The PDK used here is IHP SG13G2 with a modified .lib file: the timing, capacitance and power values were changed, while the .lef, .gds and wire RC files are unchanged. All results below are for the modified .lib, and differ from what the original PDK gives.

File: src/rtl/timer_mc.sv
// ---------------------------------------------------------------------------
// timer_mc : multi-channel general purpose timer with a shared prescaler.
//
// Optional feature macro: TIMER_MC_PWM_EN
//   When defined, adds a registered pwm output per channel and the CR.pwm_pol
//   bit [4]. When undefined, there is no pwm port and CR[4] reads as 0.
//
// Parameters
//   N_CH   number of timer channels (1..8)
//   CNT_W  counter / compare width (8..32)
//   PSC_W  shared prescaler width (1..16)
//
// Ports
//   clk     single clock, rising edge
//   rst_n   synchronous active-low reset
//   req     bus access request, one cycle per access
//   we      write enable qualifying req
//   addr    byte offset: channel c at 0x10*c (CR/SR/CNTR/CMPR), PSC at 0x100
//   wdata   write data
//   rvalid  read data valid, one cycle after a read request
//   rdata   read data, zero whenever rvalid is low
//   irq     per-channel interrupt level (mtch & irq_en)
//   pwm     per-channel pwm output (TIMER_MC_PWM_EN only)
// ---------------------------------------------------------------------------
module timer_mc #(
  parameter int N_CH  = 2,
  parameter int CNT_W = 32,
  parameter int PSC_W = 16
) (
  input  logic            clk,
  input  logic            rst_n,
  input  logic            req,
  input  logic            we,
  input  logic [11:0]     addr,
  input  logic [31:0]     wdata,
  output logic            rvalid,
  output logic [31:0]     rdata,
  output logic [N_CH-1:0] irq
`ifdef TIMER_MC_PWM_EN
  ,
  output logic [N_CH-1:0] pwm
`endif
);

  typedef enum logic {IDLE = 1'b0, RUN = 1'b1} state_t;

  // Bus decode
  logic       wr_en;
  logic       rd_en;
  logic       ch_space;
  logic       psc_sel;
  logic [3:0] ch_idx;
  logic [1:0] reg_sel;

  assign wr_en    = req & we;
  assign rd_en    = req & ~we;
  assign ch_space = (addr[11:8] == 4'h0) && (addr[1:0] == 2'b00);
  assign ch_idx   = addr[7:4];
  assign reg_sel  = addr[3:2];
  assign psc_sel  = (addr == 12'h100);

  // Shared prescaler
  logic [PSC_W-1:0] psc_reg, psc_next;
  logic [PSC_W-1:0] pcnt_reg, pcnt_next;
  logic             any_act;
  logic             tick;
  logic [N_CH-1:0]  act_vec;
  logic [N_CH-1:0]  ch_hit;
  logic [31:0]      ch_rdata [N_CH];

  assign any_act = |act_vec;
  // ">=" makes a PSC lowered below the running phase tick at once instead
  // of letting the phase run all the way round the counter width.
  assign tick    = any_act && (pcnt_reg >= psc_reg);

  always_comb begin
    psc_next = psc_reg;
    if (wr_en && psc_sel) psc_next = wdata[PSC_W-1:0];
    // Phase restarts from 0 whenever no channel is running.
    if (!any_act || tick) pcnt_next = '0;
    else                  pcnt_next = pcnt_reg + PSC_W'(1);
  end

  always_ff @(posedge clk) begin
    if (!rst_n) begin
      psc_reg  <= '0;
      pcnt_reg <= '0;
    end else begin
      psc_reg  <= psc_next;
      pcnt_reg <= pcnt_next;
    end
  end

  // Channels
  genvar gi;
  generate
    for (gi = 0; gi < N_CH; gi++) begin : g_ch
      state_t           state_reg, state_next;
      logic [CNT_W-1:0] cntr_reg, cntr_next;
      logic [CNT_W-1:0] cmpr_reg, cmpr_next;
      logic             sngl_reg, sngl_next;
      logic             ien_reg, ien_next;
      logic             mtch_reg, mtch_next;
      logic             irq_reg, irq_next;
      logic             hw_set;
      logic             pol_bit;
      logic             sel, cr_wr, sr_wr, cntr_wr, cmpr_wr;
      logic [31:0]      rword;

      assign sel     = ch_space && (ch_idx == 4'(gi));
      assign cr_wr   = wr_en && sel && (reg_sel == 2'd0);
      assign sr_wr   = wr_en && sel && (reg_sel == 2'd1);
      assign cntr_wr = wr_en && sel && (reg_sel == 2'd2);
      assign cmpr_wr = wr_en && sel && (reg_sel == 2'd3);

      always_comb begin
        state_next = state_reg;
        cntr_next  = cntr_reg;
        cmpr_next  = cmpr_reg;
        sngl_next  = sngl_reg;
        ien_next   = ien_reg;
        hw_set     = 1'b0;
        if (state_reg == RUN && tick) begin
          if (cntr_reg == cmpr_reg) begin
            hw_set = 1'b1;
            if (sngl_reg) state_next = IDLE;
            else          cntr_next  = '0;
          end else begin
            // Above CMPR this simply wraps through 0 without a match.
            cntr_next = cntr_reg + CNT_W'(1);
          end
        end
        // A hardware match beats a same-cycle write-1-to-clear.
        mtch_next = hw_set | (mtch_reg & ~(sr_wr & wdata[0]));
        if (cmpr_wr) cmpr_next = wdata[CNT_W-1:0];
        // A bus write replaces whatever the tick would have produced.
        if (cntr_wr) cntr_next = wdata[CNT_W-1:0];
        if (cr_wr) begin
          sngl_next = wdata[2];
          ien_next  = wdata[3];
          if (wdata[0] && state_reg == IDLE) state_next = RUN;
          // hlt applied last so it wins over a simultaneous trg.
          if (wdata[1]) begin
            state_next = IDLE;
            cntr_next  = '0;
          end
        end
        irq_next = mtch_next & ien_next;
      end

      always_ff @(posedge clk) begin
        if (!rst_n) begin
          state_reg <= IDLE;
          cntr_reg  <= '0;
          cmpr_reg  <= '0;
          sngl_reg  <= 1'b0;
          ien_reg   <= 1'b0;
          mtch_reg  <= 1'b0;
          irq_reg   <= 1'b0;
        end else begin
          state_reg <= state_next;
          cntr_reg  <= cntr_next;
          cmpr_reg  <= cmpr_next;
          sngl_reg  <= sngl_next;
          ien_reg   <= ien_next;
          mtch_reg  <= mtch_next;
          irq_reg   <= irq_next;
        end
      end

`ifdef TIMER_MC_PWM_EN
      logic pol_reg, pol_next;
      logic pwm_reg, pwm_next;

      // Built from next-state values so pwm lines up with the CNTR register.
      always_comb begin
        pol_next = cr_wr ? wdata[4] : pol_reg;
        pwm_next = (state_next == RUN) & ((cntr_next < cmpr_next) ^ pol_next);
      end

      always_ff @(posedge clk) begin
        if (!rst_n) begin
          pol_reg <= 1'b0;
          pwm_reg <= 1'b0;
        end else begin
          pol_reg <= pol_next;
          pwm_reg <= pwm_next;
        end
      end

      assign pwm[gi] = pwm_reg;
      assign pol_bit = pol_reg;
`else
      assign pol_bit = 1'b0;
`endif

      always_comb begin
        rword = '0;
        case (reg_sel)
          2'd0: begin
            rword[4] = pol_bit;
            rword[3] = ien_reg;
            rword[2] = sngl_reg;
          end
          2'd1: begin
            rword[1] = (state_reg == RUN);
            rword[0] = mtch_reg;
          end
          2'd2:    rword[CNT_W-1:0] = cntr_reg;
          default: rword[CNT_W-1:0] = cmpr_reg;
        endcase
      end

      assign act_vec[gi]  = (state_reg == RUN);
      assign ch_hit[gi]   = sel;
      assign ch_rdata[gi] = rword;
      assign irq[gi]      = irq_reg;
    end
  endgenerate

  // Read path: one registered cycle, zero when not valid
  logic [31:0] rd_mux;
  logic        rvalid_reg;
  logic [31:0] rdata_reg;

  always_comb begin
    rd_mux = '0;
    if (psc_sel) rd_mux[PSC_W-1:0] = psc_reg;
    for (int i = 0; i < N_CH; i++) begin
      if (ch_hit[i]) rd_mux = ch_rdata[i];
    end
  end

  always_ff @(posedge clk) begin
    if (!rst_n) begin
      rvalid_reg <= 1'b0;
      rdata_reg  <= '0;
    end else begin
      rvalid_reg <= rd_en;
      rdata_reg  <= rd_en ? rd_mux : 32'd0;
    end
  end

  assign rvalid = rvalid_reg;
  assign rdata  = rdata_reg;

  // Upper wdata bits are meaningless for narrow registers.
  logic unused_wdata;
  assign unused_wdata = ^wdata;

endmodule

File: config.mk
export PLATFORM = ihp-sg13g2
export DESIGN_NAME = timer_mc
export DESIGN_NICKNAME = d
export VERILOG_FILES = /design/src/rtl/timer_mc.sv
export SDC_FILE = /design/constraint.sdc
export NUM_CORES = 1
export LEC_CHECK = 0
export BUFFER_PORTS_ARGS = -buffer_cell sg13g2_buf_4
export CAP_MARGIN = 10
export CORE_ASPECT_RATIO = 1.1
export CORE_MARGIN = 20
export CORE_UTILIZATION = 40
export DETAILED_ROUTE_END_ITERATION = 8
export GPL_TIMING_DRIVEN = 0
export LIB_FILES = /design/modified/sg13g2_stdcell_typ_1p20V_25C.lib
export PLACE_DENSITY = 0.67
export SLEW_MARGIN = 20
export SYNTH_ARGS = -nofsm -noshare
export SYNTH_HDL_FRONTEND = slang
export SYNTH_SLANG_ARGS = --single-unit
File: constraint.sdc
create_clock -name clk -period 1.7 [get_ports clk]
set_input_delay 0.085 -clock clk [delete_from_list [all_inputs] [get_ports clk]]
set_output_delay 0.085 -clock clk [all_outputs]
set_load 0.01 [all_outputs]
File: ihp-sg13g2_excerpts/config.mk
# Some lines of ihp-sg13g2/config.mk
# A value set with ?= is a default, which the design's own settings replace.
export DONT_USE_CELLS += \
sg13g2_lgcp_1 \
sg13g2_sighold \
sg13g2_slgcp_1 \
sg13g2_dfrbp_2
export CORE_MARGIN ?= 17.5
export PLACE_DENSITY ?= 0.65
export MIN_ROUTING_LAYER    ?= Metal2
export MAX_ROUTING_LAYER    ?= Metal5
File: ihp-sg13g2_excerpts/tech.lef
# Some lines of ihp-sg13g2/lef/sg13g2_tech.lef
LAYER Metal2
  TYPE ROUTING ;
  DIRECTION VERTICAL ;
  PITCH 0.48 ;
  WIDTH 0.20 ;
END Metal2
LAYER Metal3
  TYPE ROUTING ;
  DIRECTION HORIZONTAL ;
  PITCH 0.42 ;
  WIDTH 0.20 ;
END Metal3
LAYER Metal4
  TYPE ROUTING ;
  DIRECTION VERTICAL ;
  PITCH 0.48 ;
  WIDTH 0.20 ;
END Metal4
LAYER Metal5
  TYPE ROUTING ;
  DIRECTION HORIZONTAL ;
  PITCH 0.42 ;
  WIDTH 0.20 ;
END Metal5
# Some lines of ihp-sg13g2/lef/sg13g2_stdcell.lef
SITE CoreSite
  CLASS CORE ;
  SIZE 0.48 BY 3.78 ;
END CoreSite
File: ihp-sg13g2_excerpts/setRC.tcl
# Some lines of ihp-sg13g2/setRC.tcl
# Resistance in kohm and capacitance in pF, per um of wire. Final timing uses extracted values instead.
set_layer_rc -layer Metal2 -resistance 2.53519E-03 -capacitance 1.69121E-04
set_layer_rc -layer Metal3 -resistance 1.54329E-03 -capacitance 1.82832E-04
set_layer_rc -layer Metal4 -resistance 6.31424E-04 -capacitance 1.66454E-04
set_layer_rc -layer Metal5 -resistance 6.84051E-04 -capacitance 8.57431E-05
set_wire_rc -signal -resistance 2.07259E-03 -capacitance 1.73072E-04
set_wire_rc -clock -resistance 2.48603E-03 -capacitance 1.44812E-04
File: ihp-sg13g2_excerpts/modified/cells.lib
/* modified .lib (not the original values) */
/* Excerpt of the modified library that the flow read. Cells: for some kinds of gate, the type with
   the most total area after synthesis of the first run. It also covers part of the worst setup path
   after layout of the first run. Delay tables are given for some arcs of that path, cut to the rows
   and columns near its slews and loads. Further tables are examples, with their first few index
   points only. Everything else is left out. */
/* /design/modified/sg13g2_stdcell_typ_1p20V_25C.lib (modified) */
library (sg13g2_stdcell_typ_1p20V_25C) {
  delay_model : table_lookup;
  capacitive_load_unit (1,pf);
  leakage_power_unit : "1pW";
  time_unit : "1ns";
  voltage_unit : "1V";
  input_threshold_pct_fall : 50;
  input_threshold_pct_rise : 50;
  nom_voltage : 1.2;
  output_threshold_pct_fall : 50;
  output_threshold_pct_rise : 50;
  slew_lower_threshold_pct_fall : 20;
  slew_lower_threshold_pct_rise : 20;
  slew_upper_threshold_pct_fall : 80;
  slew_upper_threshold_pct_rise : 80;
  power_lut_template (POWER_7x7ds1) {
    variable_1 : input_transition_time;
    variable_2 : total_output_net_capacitance;
  }
  lu_table_template (TIMING_DELAY_7x7ds1) {
    variable_1 : input_net_transition;
    variable_2 : total_output_net_capacitance;
  }
  power_lut_template (passive_POWER_7x1ds1) {
    variable_1 : input_transition_time;
  }
  cell (sg13g2_a21oi_1) {
    area : 9.072;
    cell_leakage_power : 68.6862;
    pin (Y) {
      direction : "output";
      function : "!((A1*A2)+B1)";
      internal_power () {
        related_pin : "B1";
        rise_power (POWER_7x7ds1) {
          index_1 ("0.0186, 0.0966, 0.174");
          index_2 ("0.001, 0.0234");
          values ( \
            "0.00280007, 0.00335874", \
            "0.00272585, 0.00304801", \
            "0.00291813, 0.00295243" \
          );
        }
      }
    }
    pin (A1) {
      direction : "input";
      capacitance : 0.0039181;
    }
    pin (A2) {
      direction : "input";
      capacitance : 0.00396434;
    }
    pin (B1) {
      direction : "input";
      capacitance : 0.00374178;
    }
  }
  cell (sg13g2_a21oi_2) {
    area : 14.5152;
    pin (Y) {
      direction : "output";
      function : "!((A1*A2)+B1)";
      timing () {
        related_pin : "A1";
        timing_sense : negative_unate;
        timing_type : combinational;
        cell_fall (TIMING_DELAY_7x7ds1) {
          index_1 ("0.0186, 0.0966");
          index_2 ("0.001, 0.0468");
          values ( \
            "0.0281537, 0.104231", \
            "0.0497046, 0.137015" \
          );
        }
      }
    }
    pin (A1) {
      direction : "input";
      capacitance : 0.00755695;
    }
    pin (A2) {
      direction : "input";
      capacitance : 0.00790436;
    }
    pin (B1) {
      direction : "input";
      capacitance : 0.00733214;
    }
  }
  cell (sg13g2_and2_1) {
    area : 9.072;
    cell_leakage_power : 111.464;
    pin (X) {
      direction : "output";
      function : "(A*B)";
      timing () {
        related_pin : "A";
        timing_sense : positive_unate;
        timing_type : combinational;
        cell_rise (TIMING_DELAY_7x7ds1) {
          index_1 ("0.0186, 0.0966");
          index_2 ("0.001, 0.0234");
          values ( \
            "0.0470712, 0.0959082", \
            "0.0699259, 0.119454" \
          );
        }
      }
    }
    pin (A) {
      direction : "input";
      capacitance : 0.00274596;
    }
    pin (B) {
      direction : "input";
      capacitance : 0.00273901;
    }
  }
  cell (sg13g2_buf_1) {
    area : 7.2576;
    cell_leakage_power : 112.523;
    pin (X) {
      direction : "output";
      function : "A";
    }
    pin (A) {
      direction : "input";
      capacitance : 0.00296504;
    }
  }
  cell (sg13g2_buf_2) {
    area : 9.072;
    pin (X) {
      direction : "output";
      function : "A";
      timing () {
        related_pin : "A";
        timing_sense : positive_unate;
        timing_type : combinational;
        cell_rise (TIMING_DELAY_7x7ds1) {
          index_1 ("0.174, 0.3294, 0.6408");
          index_2 ("0.001, 0.0468");
          values ( \
            "0.137748, 0.222802", \
            "0.178767, 0.268769", \
            "0.235096, 0.336666" \
          );
        }
      }
    }
    pin (A) {
      direction : "input";
      capacitance : 0.00343123;
    }
  }
  cell (sg13g2_dfrbpq_1) {
    area : 48.9888;
    cell_leakage_power : 393.097;
    pin (Q) {
      direction : "output";
      function : "IQ";
      timing () {
        related_pin : "CLK";
        timing_sense : non_unate;
        timing_type : rising_edge;
        cell_rise (TIMING_DELAY_7x7ds1) {
          index_1 ("0.0186, 0.0966");
          index_2 ("0.0234, 0.039, 0.0648");
          values ( \
            "0.272514, 0.325793, 0.414193", \
            "0.319433, 0.372855, 0.460815" \
          );
        }
      }
    }
    pin (CLK) {
      direction : "input";
      capacitance : 0.00337901;
      internal_power () {
        rise_power (passive_POWER_7x1ds1) {
          index_1 ("0.0186, 0.0966");
          values ( \
            "0.0144713, 0.0139653" \
          );
        }
      }
    }
    pin (D) {
      direction : "input";
      capacitance : 0.00173194;
    }
    pin (RESET_B) {
      direction : "input";
      capacitance : 0.00620573;
    }
    ff (IQ,IQN) {
      clear : "RESET_B'";
      clocked_on : "CLK";
      next_state : "D";
    }
  }
  cell (sg13g2_inv_1) {
    area : 5.4432;
    cell_leakage_power : 56.0728;
    pin (Y) {
      direction : "output";
      function : "!(A)";
      timing () {
        related_pin : "A";
        timing_sense : negative_unate;
        timing_type : combinational;
        cell_rise (TIMING_DELAY_7x7ds1) {
          index_1 ("0.0186, 0.0966");
          index_2 ("0.001, 0.0234");
          values ( \
            "0.0234438, 0.0967825", \
            "0.0454101, 0.145212" \
          );
        }
      }
    }
    pin (A) {
      direction : "input";
      capacitance : 0.00295347;
    }
  }
  cell (sg13g2_mux2_1) {
    area : 18.144;
    cell_leakage_power : 226.632;
    pin (X) {
      direction : "output";
      function : "(!S*A0)+(S*A1)";
      timing () {
        related_pin : "A0";
        timing_sense : positive_unate;
        timing_type : combinational;
        cell_rise (TIMING_DELAY_7x7ds1) {
          index_1 ("0.0186, 0.0966, 0.174");
          index_2 ("0.001, 0.0234, 0.039");
          values ( \
            "0.0909821, 0.172309, 0.223429", \
            "0.13188, 0.213591, 0.264821", \
            "0.159711, 0.24245, 0.293845" \
          );
        }
      }
    }
    pin (A0) {
      direction : "input";
      capacitance : 0.00328105;
    }
    pin (A1) {
      direction : "input";
      capacitance : 0.00340384;
    }
    pin (S) {
      direction : "input";
      capacitance : 0.00595937;
    }
  }
  cell (sg13g2_nand2_1) {
    area : 7.2576;
    cell_leakage_power : 96.6823;
    pin (Y) {
      direction : "output";
      function : "!(A*B)";
    }
    pin (A) {
      direction : "input";
      capacitance : 0.00378057;
    }
    pin (B) {
      direction : "input";
      capacitance : 0.00390134;
    }
  }
  cell (sg13g2_nand3_1) {
    area : 9.072;
    pin (Y) {
      direction : "output";
      function : "!(A*B*C)";
      timing () {
        related_pin : "C";
        timing_sense : negative_unate;
        timing_type : combinational;
        cell_rise (TIMING_DELAY_7x7ds1) {
          index_1 ("0.0186, 0.0966");
          index_2 ("0.0234, 0.039");
          values ( \
            "0.114114, 0.165935", \
            "0.166114, 0.219014" \
          );
        }
      }
    }
    pin (A) {
      direction : "input";
      capacitance : 0.0037725;
    }
    pin (B) {
      direction : "input";
      capacitance : 0.00394243;
    }
    pin (C) {
      direction : "input";
      capacitance : 0.00390271;
    }
  }
  cell (sg13g2_nor2_1) {
    area : 7.2576;
    cell_leakage_power : 55.5587;
    pin (Y) {
      direction : "output";
      function : "!(A+B)";
    }
    pin (A) {
      direction : "input";
      capacitance : 0.00334475;
    }
    pin (B) {
      direction : "input";
      capacitance : 0.00321097;
    }
  }
  cell (sg13g2_nor3_1) {
    area : 9.072;
    pin (Y) {
      direction : "output";
      function : "!(A+B+C)";
      timing () {
        related_pin : "C";
        timing_sense : negative_unate;
        timing_type : combinational;
        cell_rise (TIMING_DELAY_7x7ds1) {
          index_1 ("0.0186, 0.0966");
          index_2 ("0.001, 0.0234");
          values ( \
            "0.0615664, 0.286611", \
            "0.0895194, 0.319558" \
          );
        }
      }
    }
    pin (A) {
      direction : "input";
      capacitance : 0.00331208;
    }
    pin (B) {
      direction : "input";
      capacitance : 0.00332449;
    }
    pin (C) {
      direction : "input";
      capacitance : 0.00318864;
    }
  }
  cell (sg13g2_o21ai_1) {
    area : 9.072;
    cell_leakage_power : 160.833;
    pin (Y) {
      direction : "output";
      function : "!((A1+A2)*B1)";
      timing () {
        related_pin : "A1";
        timing_sense : negative_unate;
        timing_type : combinational;
        cell_rise (TIMING_DELAY_7x7ds1) {
          index_1 ("0.0186, 0.0966, 0.174");
          index_2 ("0.001, 0.0234");
          values ( \
            "0.046789, 0.156539", \
            "0.0667438, 0.179222", \
            "0.0797188, 0.198635" \
          );
        }
      }
      internal_power () {
        related_pin : "B1";
        rise_power (POWER_7x7ds1) {
          index_1 ("0.0186, 0.0966");
          index_2 ("0.001, 0.0234, 0.039");
          values ( \
            "0.00176066, 0.00229458, 0.00228666", \
            "0.00160122, 0.0020492, 0.00208971" \
          );
        }
      }
    }
    pin (A1) {
      direction : "input";
      capacitance : 0.00367499;
    }
    pin (A2) {
      direction : "input";
      capacitance : 0.00364125;
    }
    pin (B1) {
      direction : "input";
      capacitance : 0.0034985;
    }
  }
  cell (sg13g2_or3_1) {
    area : 12.7008;
    cell_leakage_power : 109.731;
    pin (X) {
      direction : "output";
      function : "(A+B+C)";
      timing () {
        related_pin : "A";
        timing_sense : positive_unate;
        timing_type : combinational;
        cell_rise (TIMING_DELAY_7x7ds1) {
          index_1 ("0.0186, 0.0966, 0.174");
          index_2 ("0.001, 0.0234, 0.039");
          values ( \
            "0.0529362, 0.108402, 0.144244", \
            "0.0864624, 0.142251, 0.178061", \
            "0.109256, 0.16594, 0.201718" \
          );
        }
      }
    }
    pin (A) {
      direction : "input";
      capacitance : 0.00282771;
    }
    pin (B) {
      direction : "input";
      capacitance : 0.00275512;
    }
    pin (C) {
      direction : "input";
      capacitance : 0.00261936;
    }
  }
  cell (sg13g2_tiehi) {
    area : 7.2576;
    cell_leakage_power : 72.5826;
    pin (L_HI) {
      direction : "output";
      function : "1";
    }
  }
  cell (sg13g2_xnor2_1) {
    area : 14.5152;
    cell_leakage_power : 132.442;
    pin (Y) {
      direction : "output";
      function : "!(A^B)";
      timing () {
        related_pin : "B";
        timing_sense : non_unate;
        timing_type : combinational;
        cell_rise (TIMING_DELAY_7x7ds1) {
          index_1 ("0.0966, 0.174");
          index_2 ("0.001, 0.0234");
          values ( \
            "0.0724215, 0.207574", \
            "0.0894596, 0.240477" \
          );
        }
      }
    }
    pin (A) {
      direction : "input";
      capacitance : 0.00579044;
    }
    pin (B) {
      direction : "input";
      capacitance : 0.00524096;
    }
  }
}
# results with the modified .lib
Yosys cells after proc, flatten, opt, wreduce, memory -nomap -nowiden
Index checks and enable logic that the tools add are counted.
{"block": "word_totals", "latchBits": 0, "register_bits": 203, "word_cells": 113, "input_bits": 48, "n_memories": 0, "romBits": 0, "output_inout_bits": 35, "ram_bits": 0}
{"block": "op_classes", "order_cmp": 1, "multipliers": 0, "n_div": 0, "bitwise": 16, "reduce_logical": 29, "eq_ne": 7, "n_shift": 0, "n_addsub": 3, "n_mux": 39}
{"operator": "$mux W32", "n": 14}
{"operator": "$pmux W27 S2", "n": 2}
{"operator": "$add A32 B1 Y32 const B", "n": 2}
{"operator": "$eq A32 B32 Y1", "n": 2}
{"operator": "$logic_and A1 B1 Y1", "n": 19}
{"operator": "$mux W1", "n": 18}
{"operator": "$pmux W3 S3", "n": 2}
{"operator": "$add A16 B1 Y16 const B", "n": 1}
{"operator": "$ge A16 B16 Y1", "n": 1}
{"operator": "$mux W16", "n": 1}
{"operator": "$eq A12 B9 Y1 const B", "n": 1}
{"operator": "$pmux W2 S3", "n": 2}
{"operator": "$and A1 B1 Y1", "n": 8}
{"operator": "$logic_not A4 Y1", "n": 2}
{"operator": "$not A1 Y1", "n": 6}
{"operator": "$reduce_or A2 Y1", "n": 3}
{"operator": "$eq A2 B2 Y1 const B", "n": 2}
{"operator": "$eq A4 B1 Y1 const B", "n": 1}
{"operator": "$logic_not A2 Y1", "n": 2}
{"operator": "$eq A2 B1 Y1 const B", "n": 1}
{"operator": "$or A1 B1 Y1", "n": 2}
{"operator": "$reduce_and A2 Y1", "n": 1}
{"operator": "$logic_not A1 Y1", "n": 1}
{"operator": "$logic_or A1 B1 Y1", "n": 1}

Longest topological paths before layout
Gate-level depths: netlist of the first run.
{"block": "depth", "word_depth": 10, "ltp_mapped": 12, "depth_no_buf": 8}

Least setup slack after synthesis of the first run
Ideal clock, no wire load.
{"block": "synth_path", "path_kind": "register to register", "start": "reg g_ch[1].cntr_reg[3]", "end": "reg g_ch[1].cntr_reg[16]", "path_stages_with_launch": 11, "setup_slack_ps": 40, "setup_time_ps": 160, "n_path_buf": 3, "required_time_ps": 1540, "t_arrival_ps": 1500, "synth_period_minus_slack_ps": 1660, "path_cell_list": "dfrbpq_1 > buf_4 > xnor2_1 > nand4_1 > nor4_2 > nand3b_1 > buf_2 > o21ai_1 > buf_8 > nor3_1 > nand3b_1"}
{"block": "synth_between", "elab_chain_len": 6, "word_cells_on_any_way": 7, "cone_classes": "add/sub: 1; eq/ne: 1; mux: 5"}
{"element": "start, declared", "line_no": "99", "rtl": "logic [CNT_W-1:0] cntr_reg, cntr_next;"}
{"element": "start signal, assigned", "line_no": "162", "rtl": "cntr_reg <= cntr_next;"}
{"element": "$add A32 B1 Y32 or $eq A32 B32 Y1 (tied branches)", "line_no": "130, 124"}
{"element": "$mux W32 *", "line_no": "124", "rtl": "if (cntr_reg == cmpr_reg) begin"}
{"element": "$mux W32 *", "line_no": "123", "rtl": "if (state_reg == RUN && tick) begin"}
{"element": "$mux W32 *", "line_no": "137", "rtl": "if (cntr_wr) cntr_next = wdata[CNT_W-1:0];"}
{"element": "$mux W32", "line_no": "143", "rtl": "if (wdata[1]) begin"}
{"element": "$mux W32 *", "line_no": "138", "rtl": "if (cr_wr) begin"}
Mark *: on every way between the ends. The rest lies on a longest branch, timed or not.
A chain may end at the register's enable or synchronous reset.

Worst setup path after layout of the first run
{"block": "layout_path", "start": "reg g_ch[1].cntr_reg[6]", "end": "reg g_ch[1].cntr_reg[15]"}
Same word-level chain as after synthesis.

The excerpt's cells in the synthesized netlist of the first run
{"cell": "dfrbpq_1", "n": 203, "area_um2": 9944.7}
{"cell": "o21ai_1", "n": 178, "area_um2": 1614.8}
{"cell": "a21oi_1", "n": 170, "area_um2": 1542.2}
{"cell": "nand2_1", "n": 172, "area_um2": 1248.3}
{"cell": "mux2_1", "n": 46, "area_um2": 834.6}
{"cell": "xnor2_1", "n": 44, "area_um2": 638.7}
{"cell": "buf_1", "n": 74, "area_um2": 537.1}
{"cell": "nor2_1", "n": 74, "area_um2": 537.1}
{"cell": "nor3_1", "n": 54, "area_um2": 489.9}
{"cell": "nand3_1", "n": 44, "area_um2": 399.2}
{"cell": "buf_2", "n": 37, "area_um2": 335.7}
{"cell": "and2_1", "n": 28, "area_um2": 254.0}
{"cell": "inv_1", "n": 46, "area_um2": 250.4}
{"cell": "or3_1", "n": 9, "area_um2": 114.3}
{"cell": "a21oi_2", "n": 1, "area_um2": 14.5}
{"cell": "tiehi", "n": 1, "area_um2": 7.3}
{"cell": "other types (21)", "n": 333, "area_um2": 4056.9}
{"cell": "total", "n": 1514, "area_um2": 22819.6}

Worst setup path after layout of the first run, arc by arc
With extracted wires. A load is pins plus wire; the timer also models wire resistance, so a delay can differ from the table's value at that load.
{"block": "layout_launch", "path_kind": "register to register", "launch_clock_arrival_ns": 0.4151}
{"cell": "dfrbpq_1", "pins": "CLK to Q", "edges": "rise to rise", "input_wire_delay_ns": 0.0000, "in_slew_ns": 0.0349, "fanout": 5, "load_pF": 0.0302, "cell_delay_ns": 0.3054}
{"cell": "xnor2_1", "pins": "B to Y", "edges": "rise to rise", "input_wire_delay_ns": 0.0004, "in_slew_ns": 0.1576, "fanout": 1, "load_pF": 0.0159, "cell_delay_ns": 0.1839}
{"cell": "nand4_1", "pins": "D to Y", "edges": "rise to fall", "input_wire_delay_ns": 0.0004, "in_slew_ns": 0.1634, "fanout": 1, "load_pF": 0.0126, "cell_delay_ns": 0.2626}
{"cell": "nor4_2", "pins": "A to Y", "edges": "fall to rise", "input_wire_delay_ns": 0.0003, "in_slew_ns": 0.2181, "fanout": 2, "load_pF": 0.0114, "cell_delay_ns": 0.2506}
{"cell": "buf_2", "pins": "A to X", "edges": "rise to rise", "input_wire_delay_ns": 0.0002, "in_slew_ns": 0.2007, "fanout": 2, "load_pF": 0.0137, "cell_delay_ns": 0.1685}
{"cell": "a21oi_2", "pins": "A1 to Y", "edges": "rise to fall", "input_wire_delay_ns": 0.0001, "in_slew_ns": 0.0527, "fanout": 5, "load_pF": 0.0433, "cell_delay_ns": 0.1114}
{"cell": "buf_2", "pins": "A to X", "edges": "fall to fall", "input_wire_delay_ns": 0.0005, "in_slew_ns": 0.1107, "fanout": 2, "load_pF": 0.0197, "cell_delay_ns": 0.1491}
{"cell": "nand3_1", "pins": "C to Y", "edges": "fall to rise", "input_wire_delay_ns": 0.0002, "in_slew_ns": 0.0516, "fanout": 4, "load_pF": 0.0282, "cell_delay_ns": 0.1519}
{"cell": "nor3_2", "pins": "C to Y", "edges": "rise to fall", "input_wire_delay_ns": 0.0002, "in_slew_ns": 0.1568, "fanout": 2, "load_pF": 0.0120, "cell_delay_ns": 0.0842}
{"cell": "nor3_1", "pins": "C to Y", "edges": "fall to rise", "input_wire_delay_ns": 0.0002, "in_slew_ns": 0.0563, "fanout": 1, "load_pF": 0.0053, "cell_delay_ns": 0.1191}
{"cell": "nand2b_1", "pins": "A_N to Y", "edges": "rise to rise", "input_wire_delay_ns": 0.0000, "in_slew_ns": 0.1199, "fanout": 1, "load_pF": 0.0043, "cell_delay_ns": 0.1207}
{"block": "layout_path_end", "t_arrival_ns": 2.3249, "required_time_ns": 1.9677, "setup_slack_ns": -0.3572}

# results with the modified .lib
==> results of run 1 <==
## power groups by stage
stage	sequential (W)	clock [W]	combinational, W
6_report	0.00846	0.00451	0.000496
5_1_grt	0.00846	0.00468	0.000525
4_1_cts	0.00846	0.00450	0.000475
3_5_place_dp	0.00855	0	0.000415
3_3_place_gp	0.00855	0	0.000389
2_1_floorplan	0.00855	0	0.000193
## cell families (layout without fill, tap and decap cells)
| logic type | after synthesis | count (layout) |
|---|---|---|
| AOI/OAI and AO/OA | 437 | 437 |
| xor gates and xnor gates | 84 | 84 |
| buffers and inverters | 181 | 546 |
| DFF | 203 | 203 |
| muxes | 46 | 46 |
| other | 1 | 203 |
| and+or+nand+nor | 562 | 562 |
## critical path, cell delays in order (launching register included)
cell and delay (ps):
sg13g2_dfrbpq_1 310, sg13g2_xnor2_1 180, sg13g2_nand4_1 260, sg13g2_nor4_2 250, sg13g2_buf_2 170, sg13g2_a21oi_2 110, sg13g2_buf_2 150, sg13g2_nand3_1 150
sg13g2_nor3_2 80, sg13g2_nor3_1 120, sg13g2_nand2b_1 120
## routing by layer
metal | vias to the layer above | GRT usage [%] | share of wire [%]
Metal1 | 6386 | - | -
Metal2 | 6430 | 28.9 | 48
Metal3 | 878 | 17.3 | 42
Metal4 | 46 | 1.11 | 9.9
Metal5 | - | 0.149 | 0.74
## cell usage in the layout (no fill, tap or decap), types with 33 or more instances in the layout
master / netlist / final
sg13g2_buf_1: 74 / 217
sg13g2_tiehi: 1 / 203
sg13g2_o21ai_1: 178 / 178
sg13g2_nand2_1: 172 / 167
sg13g2_a21oi_1: 170 / 154
sg13g2_dfrbpq_1: 203 / 146
sg13g2_buf_4: 17 / 95
sg13g2_buf_2: 37 / 67
sg13g2_dfrbpq_2: 0 / 57
sg13g2_nor2_1: 74 / 55
sg13g2_buf_16: 0 / 52
sg13g2_a22oi_1: 51 / 51
sg13g2_inv_1: 46 / 46
sg13g2_mux2_1: 46 / 46
sg13g2_nand3_1: 44 / 44
sg13g2_nand2b_1: 45 / 44
sg13g2_xnor2_1: 44 / 44
sg13g2_xor2_1: 40 / 40
sg13g2_buf_8: 6 / 37
sg13g2_nor3_2: 3 / 33
## final cells by class
class | instances | area, sq um | area share, %
Buffer | 121 | 1460 | 4.72
Inverter | 47 | 261 | 0.843
Sequential cell | 203 | 10000 | 32.4
Clock buffer | 34 | 1430 | 4.62
Multi-Input combinational cell | 1129 | 11900 | 38.5
Tie cell | 203 | 1470 | 4.75
Timing Repair Buffer | 344 | 4400 | 14.2
## per-stage QoR
step	utilization (%)	setup slack (ps)	area, sq um	instances	total power, W
2_1_floorplan	-	39.6	24300	1716	0.00874
3_3_place_gp	45.4	-408	25400	1793	0.00894
3_5_place_dp	46.7	-1080	26100	1886	0.00896
4_1_cts	54.4	-323	30400	2040	0.0134
5_1_grt	55.5	-470	31000	2081	0.0137
6_report	55.5	-357	31000	2081	0.0135
## what timing repair did
| action | CTS | global route |
|---|---|---|
| setup endpoints to repair | 143 | 154 |
| pin swaps | 100 | 91 |
| setup buffers | 100 | 54 |
| resized for setup | 243 | 83 |
| hold buffers | 31 | 0 |
| endpoints found under the hold margin | 127 | 0 |
## worst paths after layout
kind | startpoint | end | cells after the start
worst max-delay path | g_ch[1].cntr_reg[6] | g_ch[1].cntr_reg[15] | 10
worst min-delay path | addr[8] | g_ch[1].sngl_reg | 4
worst max register to register | g_ch[1].cntr_reg[6] | g_ch[1].cntr_reg[15] | 10
worst min register to register | g_ch[0].cmpr_reg[4] | g_ch[0].cmpr_reg[4] | 2
==> impl_results.md, run 1 <==
- Kind of start point of the critical path: register
- Worst Tran Pin Value: around 790 ps
- Data required, critical path: 1970 ps
- Clock-pin slew of the registers on the worst-case setup and hold paths: 40 ps
- Sum of routed wire length over all layers: 71.1 mm
- Count of fill cells added during filler insertion: 3055
- Compound-gate portion of the synthesized area: around 19%
- Detailed-routing iteration count for the pre-antenna-repair pass: 6
- Post-synth design cell area: roughly 23000 sq um
- Clock period minus final worst setup slack: between 2000 and 2500 ps
- Count of port buffers added during placement: 77
- Post-synthesis xor/xnor area fraction: 5.34%
- Internal: 0.0114 W
- Worst-case register-to-register setup slack: -360 ps
- Number of tap cells inserted: 0
- Post-synthesis average cell area: approximately 15 sq um
- First-pass GRT wire length: 101 mm
- Multiplexer fraction of the synthesized cell area: 3.66%
- Metal2 wire length: 33.9 mm
- Vias per cell: 6.60
- Kind of capture point of the worst setup path: register
- Flop and latch count out of synthesis: 203
- Number of max-capacitance violations reported: 0
- Leakage power figure: 2060 nW
- DRC violation count after routing: 0
- Gate Count Post-Synth: 1514
- Placer Congestion: 0.559
- Root buf cell: sg13g2_buf_8
- Horizontal extent of the die: 268 um
- Worst Hold Margin: ~35 ps
- Net switching component of the power: 0.00211 W
- Crit Path Max Fanout: 5
- Total die area: 77800 sq um
- Switching power as a share of total power: 15.6%
- Setup repair after global routing missed its margin: true
- Via count: 13700
- Total negative setup slack: -15090 ps
- Post-DP HPWL: roughly 53 mm
- Metal4 Routed Length: 7.06 mm
- Max-slew violation total from the final report: 0
- Fin nets: 2128
- Highest achievable clock rate: roughly 490 MHz
- Post-synth top area share: 43.6%
- Crit path kind: register to register
- Violations in the final reports: negative setup slack
- Number of max-fanout violations in the final report: 0
- Die boundary height: 291 um
- Clock tree from TritonCTS: done
- Final setup margin: -357 ps
- Total clock sinks: 203
- Clock insertion delay at the later pin of the skew report: 420 ps
- Unique cell type count in the Yosys netlist: 37
- Fraction of power consumed by sequential logic: between 60% and 70%
- Number of warnings issued by yosys: 1
- Share of cells above drive strength 1: 20.7%
- Number of antenna cells inserted: 0
- Maximum count of clock buffers along a single path: 3
- Period utilization: 121%
- Number of rows created at floorplan: between 60 and 70
- Hold WC Path Type: primary input to register
- Starting utilization of the core area: 40.8%
- Number of global-route vias before repair: 12900
- Total global routing track utilization: 11.5%
- TritonCTS buffer count: 31
- Result of the run: complete, but fails checks
- IO Count: 83
- Final routed wire length divided by cell count: 34.2 um
- Cell type contributing the most total cell area after synthesis: sg13g2_dfrbpq_1
- Proportion of power drawn by combinational gates: 3.7%
- Remaining global-route overflow: 0
- Endpoints failing hold: 0
- Power Dens Cells: 434 nW/um^2
- Clk network pwr share: 33.5%
- Largest net degree at the start of global routing: 9
- Maximum vdd drop: about 0.011 V
- Remaining max-slew budget at the tightest pin: 68.4%
- Dominant combinational cell family by area after synthesis: simple AND/OR/NAND/NOR gates
- Initial antenna violation count: 0
- Detail Route Antenna Nets: 0
- Number of setup violations in the final report: 77
- Leading cell types by total area after synthesis: sg13g2_dfrbpq_1 (44%), sg13g2_o21ai_1 (7.1%), sg13g2_a21oi_1 (6.8%)
- Number of H-tree levels: 2
- Most frequent cell after synthesis: sg13g2_dfrbpq_1
- Std-Cell Core Area: 55900 sq um
- Starting DRC count in detailed routing: roughly 1300
- Post-synthesis sequential area ratio: 43.6%
- Basic-gate share of the synthesized area counting and, or, nand and nor cells: 22.2%
- Top post-synthesis cells by count: sg13g2_dfrbpq_1 (203), sg13g2_o21ai_1 (178), sg13g2_nand2_1 (172)
- Total length of routed Metal3 wires: 29.6 mm
- Area grow syn2layout: 35.9%
- Clock Skews: ~15 ps
- Flip-flop cell with the highest count after synthesis: sg13g2_dfrbpq_1
- Critical path data arrival time: 2320 ps
Power figures use the tool's default switching activity.
==> inputs of run 2 (changes only) <==
--- a/config.mk
+++ b/config.mk
@@ -14,6 +14,7 @@
 export GPL_TIMING_DRIVEN = 0
 export LIB_FILES = /design/modified/sg13g2_stdcell_typ_1p20V_25C.lib
 export PLACE_DENSITY = 0.67
+export SETUP_SLACK_MARGIN = 0.5
 export SLEW_MARGIN = 20
 export SYNTH_ARGS = -nofsm -noshare
 export SYNTH_HDL_FRONTEND = slang
# results with the modified .lib
==> run 2 against run 1 <==
  * The run still ends with negative setup slack unresolved
  * Non-clock buffer count is 9 higher
  * Routed wire length increased by 3.8%
  * Combinational power is 8.7% higher
  * Highest routed layer unchanged
==> impl_results.md, run 2 (synthesized netlist as in run 1, its figures left out) <==
- Result of the run: complete, but fails checks
- Violations in the final reports: negative setup slack
- Vias per cell: 6.66
- Buffers & Inverters on Critical Path: 3
- Hold WC Path Type: primary input to register
- Crit path kind: register to register
- Crit Path Max Fanout: 8
- Clock Skews: ~15 ps
- Count of port buffers added during placement: 77
- Number of global-route vias before repair: 13000
- Clock-pin slew of the registers on the worst-case setup and hold paths: 40 ps
- Period utilization: 126%
- Starting DRC count in detailed routing: 1498
- Kind of start point of the critical path: register
- Most common cell after layout, fill and taps aside: sg13g2_tiehi
- Data required, critical path: ~2000 ps
- Clock tree from TritonCTS: done
- Maximum vdd drop: 0.0134 V
- Setup repair after global routing missed its margin: true
- Kind of capture point of the worst setup path: register
- Leakage power figure: 1990 nW
- Sum of routed wire length over all layers: 73.9 mm
- Critical path data arrival time: 2390 ps
- Horizontal extent of the die: 268 um
- Area grow syn2layout: 46.0%
- Commonest non-fill, non-tap cells in the layout: sg13g2_tiehi (203), sg13g2_o21ai_1 (178), sg13g2_dfrbpq_1 (163)
- Number of H-tree levels: 2
- Kind of cell adding the most delay to the critical path: simple AND/OR/NAND/NOR gates
- Final Total Pwr: 0.0135 W
- Sequence of cells on the critical path: xnor2_1, nand4_1, nor4_2, buf_2, a21oi_2, buf_8, buf_16, nand3_1, or2_1, nand2_2, o21ai_1
- Multi-input gate area: 12400 sq um
- Starting utilization of the core area: between 40% and 50%
- IO Count: 83
- Cell with the biggest individual delay on the critical path: sg13g2_dfrbpq_1
- TritonCTS buffer count: 31
- Largest net degree at the start of global routing: 9
- Maximum single-stage delay on the critical path: roughly 330 ps
- Total clock sinks: 203
- Combined flip-flop and latch cell area: 10000 sq um
- Total global routing track utilization: 11.9%
- Remaining max-slew budget at the tightest pin: 70.9%
- Total negative setup slack: -22510 ps
- Detail Route Antenna Nets: 0
- Post-DP HPWL: 54.4 mm
- Fin nets: 2137
- DRC violation count after routing: 0
- Max-slew violation total from the final report: 0
- Number of max-fanout violations in the final report: 0
- Final routed wire length divided by cell count: between 30 and 40 um
- Detailed-routing iteration count for the pre-antenna-repair pass: 5
- Maximum count of clock buffers along a single path: 3
- Std-Cell Core Area: 55900 sq um
- Via count: 13900
- Number of setup violations in the final report: 103
- Number of antenna cells inserted: 0
- Die boundary height: 291 um
- Worst Tran Pin Value: 729 ps
- Clock period minus final worst setup slack: 2130 ps
- Total die area: 77800 sq um
- Highest achievable clock rate: about 470 MHz
- Clock insertion delay at the later pin of the skew report: 420 ps
- Number of max-capacitance violations reported: 0
- Post-place instance area: 27000 sq um
- Placer Congestion: ~0.53
- Share of cells above drive strength 1: 28.5%
- Remaining global-route overflow: 0
- First-pass GRT wire length: 104 mm
- Count of fill cells added during filler insertion: 2782
- Root buf cell: sg13g2_buf_8
- Power Dens Cells: 405 nW/um^2
- Number of tap cells inserted: 0
- Area of all placed cells without fillers: roughly 33000 sq um
- Utilization after layout: 59.6%
- Endpoints failing hold: 0
- Number of rows created at floorplan: 65
- Final setup margin: -434 ps
- Initial antenna violation count: 0
-- run 2: changes by cell type in the layout (fill, tap and decap cells not counted), sizes merged --
cell	before	now
dlygate4sd3	31	30
buf	468	478
-- run 2: worst paths after layout --
kind / to / cells past startpoint / start / slack [ps]
min reg2reg: g_ch[1].cmpr_reg[18] / 2 / g_ch[1].cmpr_reg[18] / 370
max: g_ch[1].cntr_reg[22] / 11 / g_ch[1].cntr_reg[20] / -430
min: g_ch[0].cntr_reg[1] / 3 / wdata[1] / 50
max reg2reg: g_ch[1].cntr_reg[22] / 11 / g_ch[1].cntr_reg[20] / -430
-- run 2: worst min-delay path, delay by kind of cell --
family / cells / cell delay (ps)
buffers and inverters: 2 / 220
AO/OA/AOI/OAI: 1 / 100
-- run 2: area by class of cell --
cell class / count / share of cell area [%]
Buffer: 134 / 6.87
Clock buffer: 34 / 4.30
Inverter: 47 / 0.790
Multi-Input combinational cell: 1129 / 37.1
Sequential cell: 203 / 30.1
Tie cell: 203 / 4.42
Timing Repair Buffer: 340 / 16.5
-- run 2: where the power goes --
group | internal [W] | total [W] | switching (W)
Clock | 0.00274 | 0.00450 | 0.00176
Sequential | 0.00846 | 0.00846 | 0.000000527
Combinational | 0.000179 | 0.000539 | 0.000360
-- run 2: metrics by stage --
step | std cells | worst slack, ps | hold slack (ps)
floorplan | 1716 | 73.4 | 185
global placement | 1793 | -439 | 323
detailed placement | 1886 | -1010 | 327
CTS | 2047 | -365 | -8.93
global route | 2090 | -547 | 15.8
finish | 2090 | -434 | 47.4
-- run 2: timing repair --
| item | 4_1_cts | 5_1_grt |
|---|---|---|
| setup buffers | 97 | 43 |
| hold endpoints to repair | 129 | 0 |
| pin swaps | 106 | 48 |
| gates resized for setup | 333 | 97 |
| hold buffers | 30 | 0 |
| setup endpoints to repair | 198 | 200 |
-- run 2: layer usage --
layer / global-route usage (%) / routed length, um / vias to the layer above
Metal4: 1.27 / 7900 / 26
Metal3: 17.4 / 30100 / 997
Metal5: 0 / 166 / -
Metal1: - / - / 6419
Metal2: 30.4 / 35700 / 6483
==> inputs of run 3 (changes only) <==
--- a/config.mk
+++ b/config.mk
@@ -7,13 +7,16 @@
 export LEC_CHECK = 0
 export BUFFER_PORTS_ARGS = -buffer_cell sg13g2_buf_4
 export CAP_MARGIN = 10
+export CELL_PAD_IN_SITES_DETAIL_PLACEMENT = 1
+export CELL_PAD_IN_SITES_GLOBAL_PLACEMENT = 1
 export CORE_ASPECT_RATIO = 1.1
 export CORE_MARGIN = 20
-export CORE_UTILIZATION = 40
+export CORE_UTILIZATION = 44
+export CTS_BUF_LIST = sg13g2_buf_16
 export DETAILED_ROUTE_END_ITERATION = 8
 export GPL_TIMING_DRIVEN = 0
 export LIB_FILES = /design/modified/sg13g2_stdcell_typ_1p20V_25C.lib
-export PLACE_DENSITY = 0.67
+export PLACE_DENSITY = 0.85
 export SETUP_SLACK_MARGIN = 0.5
 export SLEW_MARGIN = 20
 export SYNTH_ARGS = -nofsm -noshare
# results with the modified .lib
==> run 3 against run 2 <==
  * Combinational power rose by 8.5%
  * Critical endpoint is now g_ch[1].cntr_reg[26]
  * Critical path depth did not move
  * Clock power is 8.2% higher
  * Cell area barely moved
  * Final cell count decreased by 0.43%
  * Sequential power about the same
  * The flow still finishes with violations (negative setup slack)
  * Highest routed layer unchanged
==> impl_results.md, run 3 (synthesized netlist as in run 1, its figures left out) <==
- Sequence of cells on the critical path: xnor2_1, and3_1, nand2b_1, o21ai_1, a22oi_1, buf_2, buf_8, buf_16, nor3_1, nand4_1, nand3b_1
- Clock-pin slew of the registers on the worst-case setup and hold paths: 30 ps
- Worst hold start: rst_n
- Worst Hold Margin: 46.2 ps
- Min-Delay Path Depth: 2
- Clock period minus final worst setup slack: 2230 ps
- Crit Reg-Reg Startpoint: psc_reg[15]
- Number of max-fanout violations in the final report: 0
- First-pass GRT wire length: approximately 120 mm
- Starting DRC count in detailed routing: 1803
- Critical path data arrival time: about 2400 ps
- Number of rows created at floorplan: 62
- Vias per cell: 7.40
- Via count: 15400
- Data required, critical path: approximately 1900 ps
- TritonCTS buffer count: 31
- Detail Route Antenna Nets: 0
- Number of tap cells inserted: 0
- Post-DP HPWL: between 50 and 60 mm
- Total clock sinks: 203
- Maximum vdd drop: roughly 0.015 V
- Horizontal extent of the die: 257 um
- Area grow syn2layout: 45.9%
- End of the worst hold path: g_ch[0].mtch_reg
- Placer Congestion: 0.496
- Number of H-tree levels: 2
- Violations in the final reports: negative setup slack
- Number of antenna cells inserted: 0
- Commonest non-fill, non-tap cells in the layout: sg13g2_tiehi (203), sg13g2_o21ai_1 (178), sg13g2_buf_1 (164)
- Buffers & Inverters on Critical Path: 3
- Cell with the biggest individual delay on the critical path: sg13g2_dfrbpq_2
- Number of max-capacitance violations reported: 0
- Length in cells of the worst reg-to-reg path: 11
- Clock tree from TritonCTS: done
- Crit Path Max Fanout: 8
- Total die area: 71700 sq um
- Crit path kind: register to register
- Starting utilization of the core area: 44.9%
- Maximum single-stage delay on the critical path: 290 ps
- Die boundary height: approximately 280 um
- Result of the run: complete, but fails checks
- Remaining global-route overflow: 0
- Sum of routed wire length over all layers: 93.1 mm
- Power Dens Cells: 418 nW/um^2
- Endpoints failing hold: 0
- Fin nets: 2128
- Number of setup violations in the final report: 86
- Final Total Pwr: between 0.01 and 0.015 W
- Most common cell after layout, fill and taps aside: sg13g2_tiehi
- Remaining max-slew budget at the tightest pin: 80.9%
- Terminus of the critical flop-to-flop path: g_ch[1].cntr_reg[26]
- Kind of start point of the critical path: register
- Count of port buffers added during placement: 77
- Std-Cell Core Area: roughly 50000 sq um
- Kind of capture point of the worst setup path: register
- Share of cells above drive strength 1: 29.1%
- Worst-case register-to-register setup slack: -530 ps
- Clock insertion delay at the later pin of the skew report: 340 ps
- Hold WC Path Type: primary input to register
- Initial antenna violation count: 0
- Kind of cell adding the most delay to the critical path: simple AND/OR/NAND/NOR gates
- Total negative setup slack: -36620 ps
- Total global routing track utilization: 14.5%
- IO Count: 83
- Pre-CTS setup slack: -955 ps
- Number of global-route vias before repair: 13500
- Largest net degree at the start of global routing: 9
- Detailed-routing iteration count for the pre-antenna-repair pass: 5
- Clock Skews: 14.8 ps
- DRC violation count after routing: 0
- Highest achievable clock rate: 448 MHz
- Worst Tran Pin Value: 478 ps
- Period utilization: 131%
- Setup repair after global routing missed its margin: true
- Count of fill cells added during filler insertion: 3195
- Final setup margin: -533 ps
- Maximum count of clock buffers along a single path: 3
- Root buf cell: sg13g2_buf_16
- Max-slew violation total from the final report: 0
- Leakage power figure: 1270 nW
- Final routed wire length divided by cell count: 44.7 um
-- run 3: worst register-to-register path: cells and delay by family, from the launching register on --
family / cells / stage delay (ps)
compound gates: 2 / 370
xor+xnor: 1 / 130
buf+inv: 3 / 410
flops: 1 / 290
simple gates: 5 / 860
-- run 3: through the flow --
step / cell area (sq um) / util (%) / cells
final: 33300 / 65.5 / 2081
after floorplan: 25200 / - / 1716
after detailed placement: 27000 / 53.1 / 1886
after global placement: 26300 / 51.8 / 1793
after global routing: 33300 / 65.5 / 2081
after CTS: 31700 / 62.3 / 2016
-- run 3: where the power goes --
| part | internal [W] | switching [W] |
|---|---|---|
| Sequential | 0.00846 | 0.000000554 |
| Combinational | 0.000188 | 0.000396 |
| Clock | 0.00296 | 0.00190 |
| Total | 0.0116 | 0.00230 |
-- run 3: layer usage --
layer   routed length [um]  up-vias  track usage, %
Metal3               34100     1454            20.0
Metal2               43800     7464            38.5
Metal1                   -     6391               -
Metal5                 662        -               0
Metal4               14500       81            1.86
-- run 3: how the worst max path moves through the flow --
stage                              start                    to  slack (ps)  cells after the start
finish                       psc_reg[15]  g_ch[1].cntr_reg[26]        -530                     11
global route         g_ch[1].cntr_reg[9]  g_ch[1].cntr_reg[20]        -620                     10
global placement                     req  g_ch[1].cntr_reg[16]        -450                      7
detailed placement              addr[11]  g_ch[1].cntr_reg[16]        -960                     15
floorplan           g_ch[1].cntr_reg[18]  g_ch[1].cntr_reg[16]          70                     10
CTS                 g_ch[1].cmpr_reg[19]  g_ch[1].cntr_reg[22]        -380                     11
-- run 3: final cells by class --
| cell class | instances | area, sq um | share of cell area, % |
|---|---|---|---|
| multi-input cells | 1129 | 12500 | 37.4 |
| flip-flops and latches | 203 | 10000 | 30.1 |
| repair buffers | 331 | 5230 | 15.7 |
| plain buffers | 134 | 2300 | 6.91 |
| clock buffers | 34 | 1540 | 4.63 |
| tie cells | 203 | 1470 | 4.42 |
| inverters | 47 | 263 | 0.790 |
-- run 3: repair_timing --
action                                  in CTS  in global routing
setup buffers                               68                 65
resized for setup                          309                136
cloned                                       0                  0
endpoints found under the setup margin     198                198
hold endpoints to repair                    92                  0
hold buffers                                28                  0
pin swaps                                  105                 67
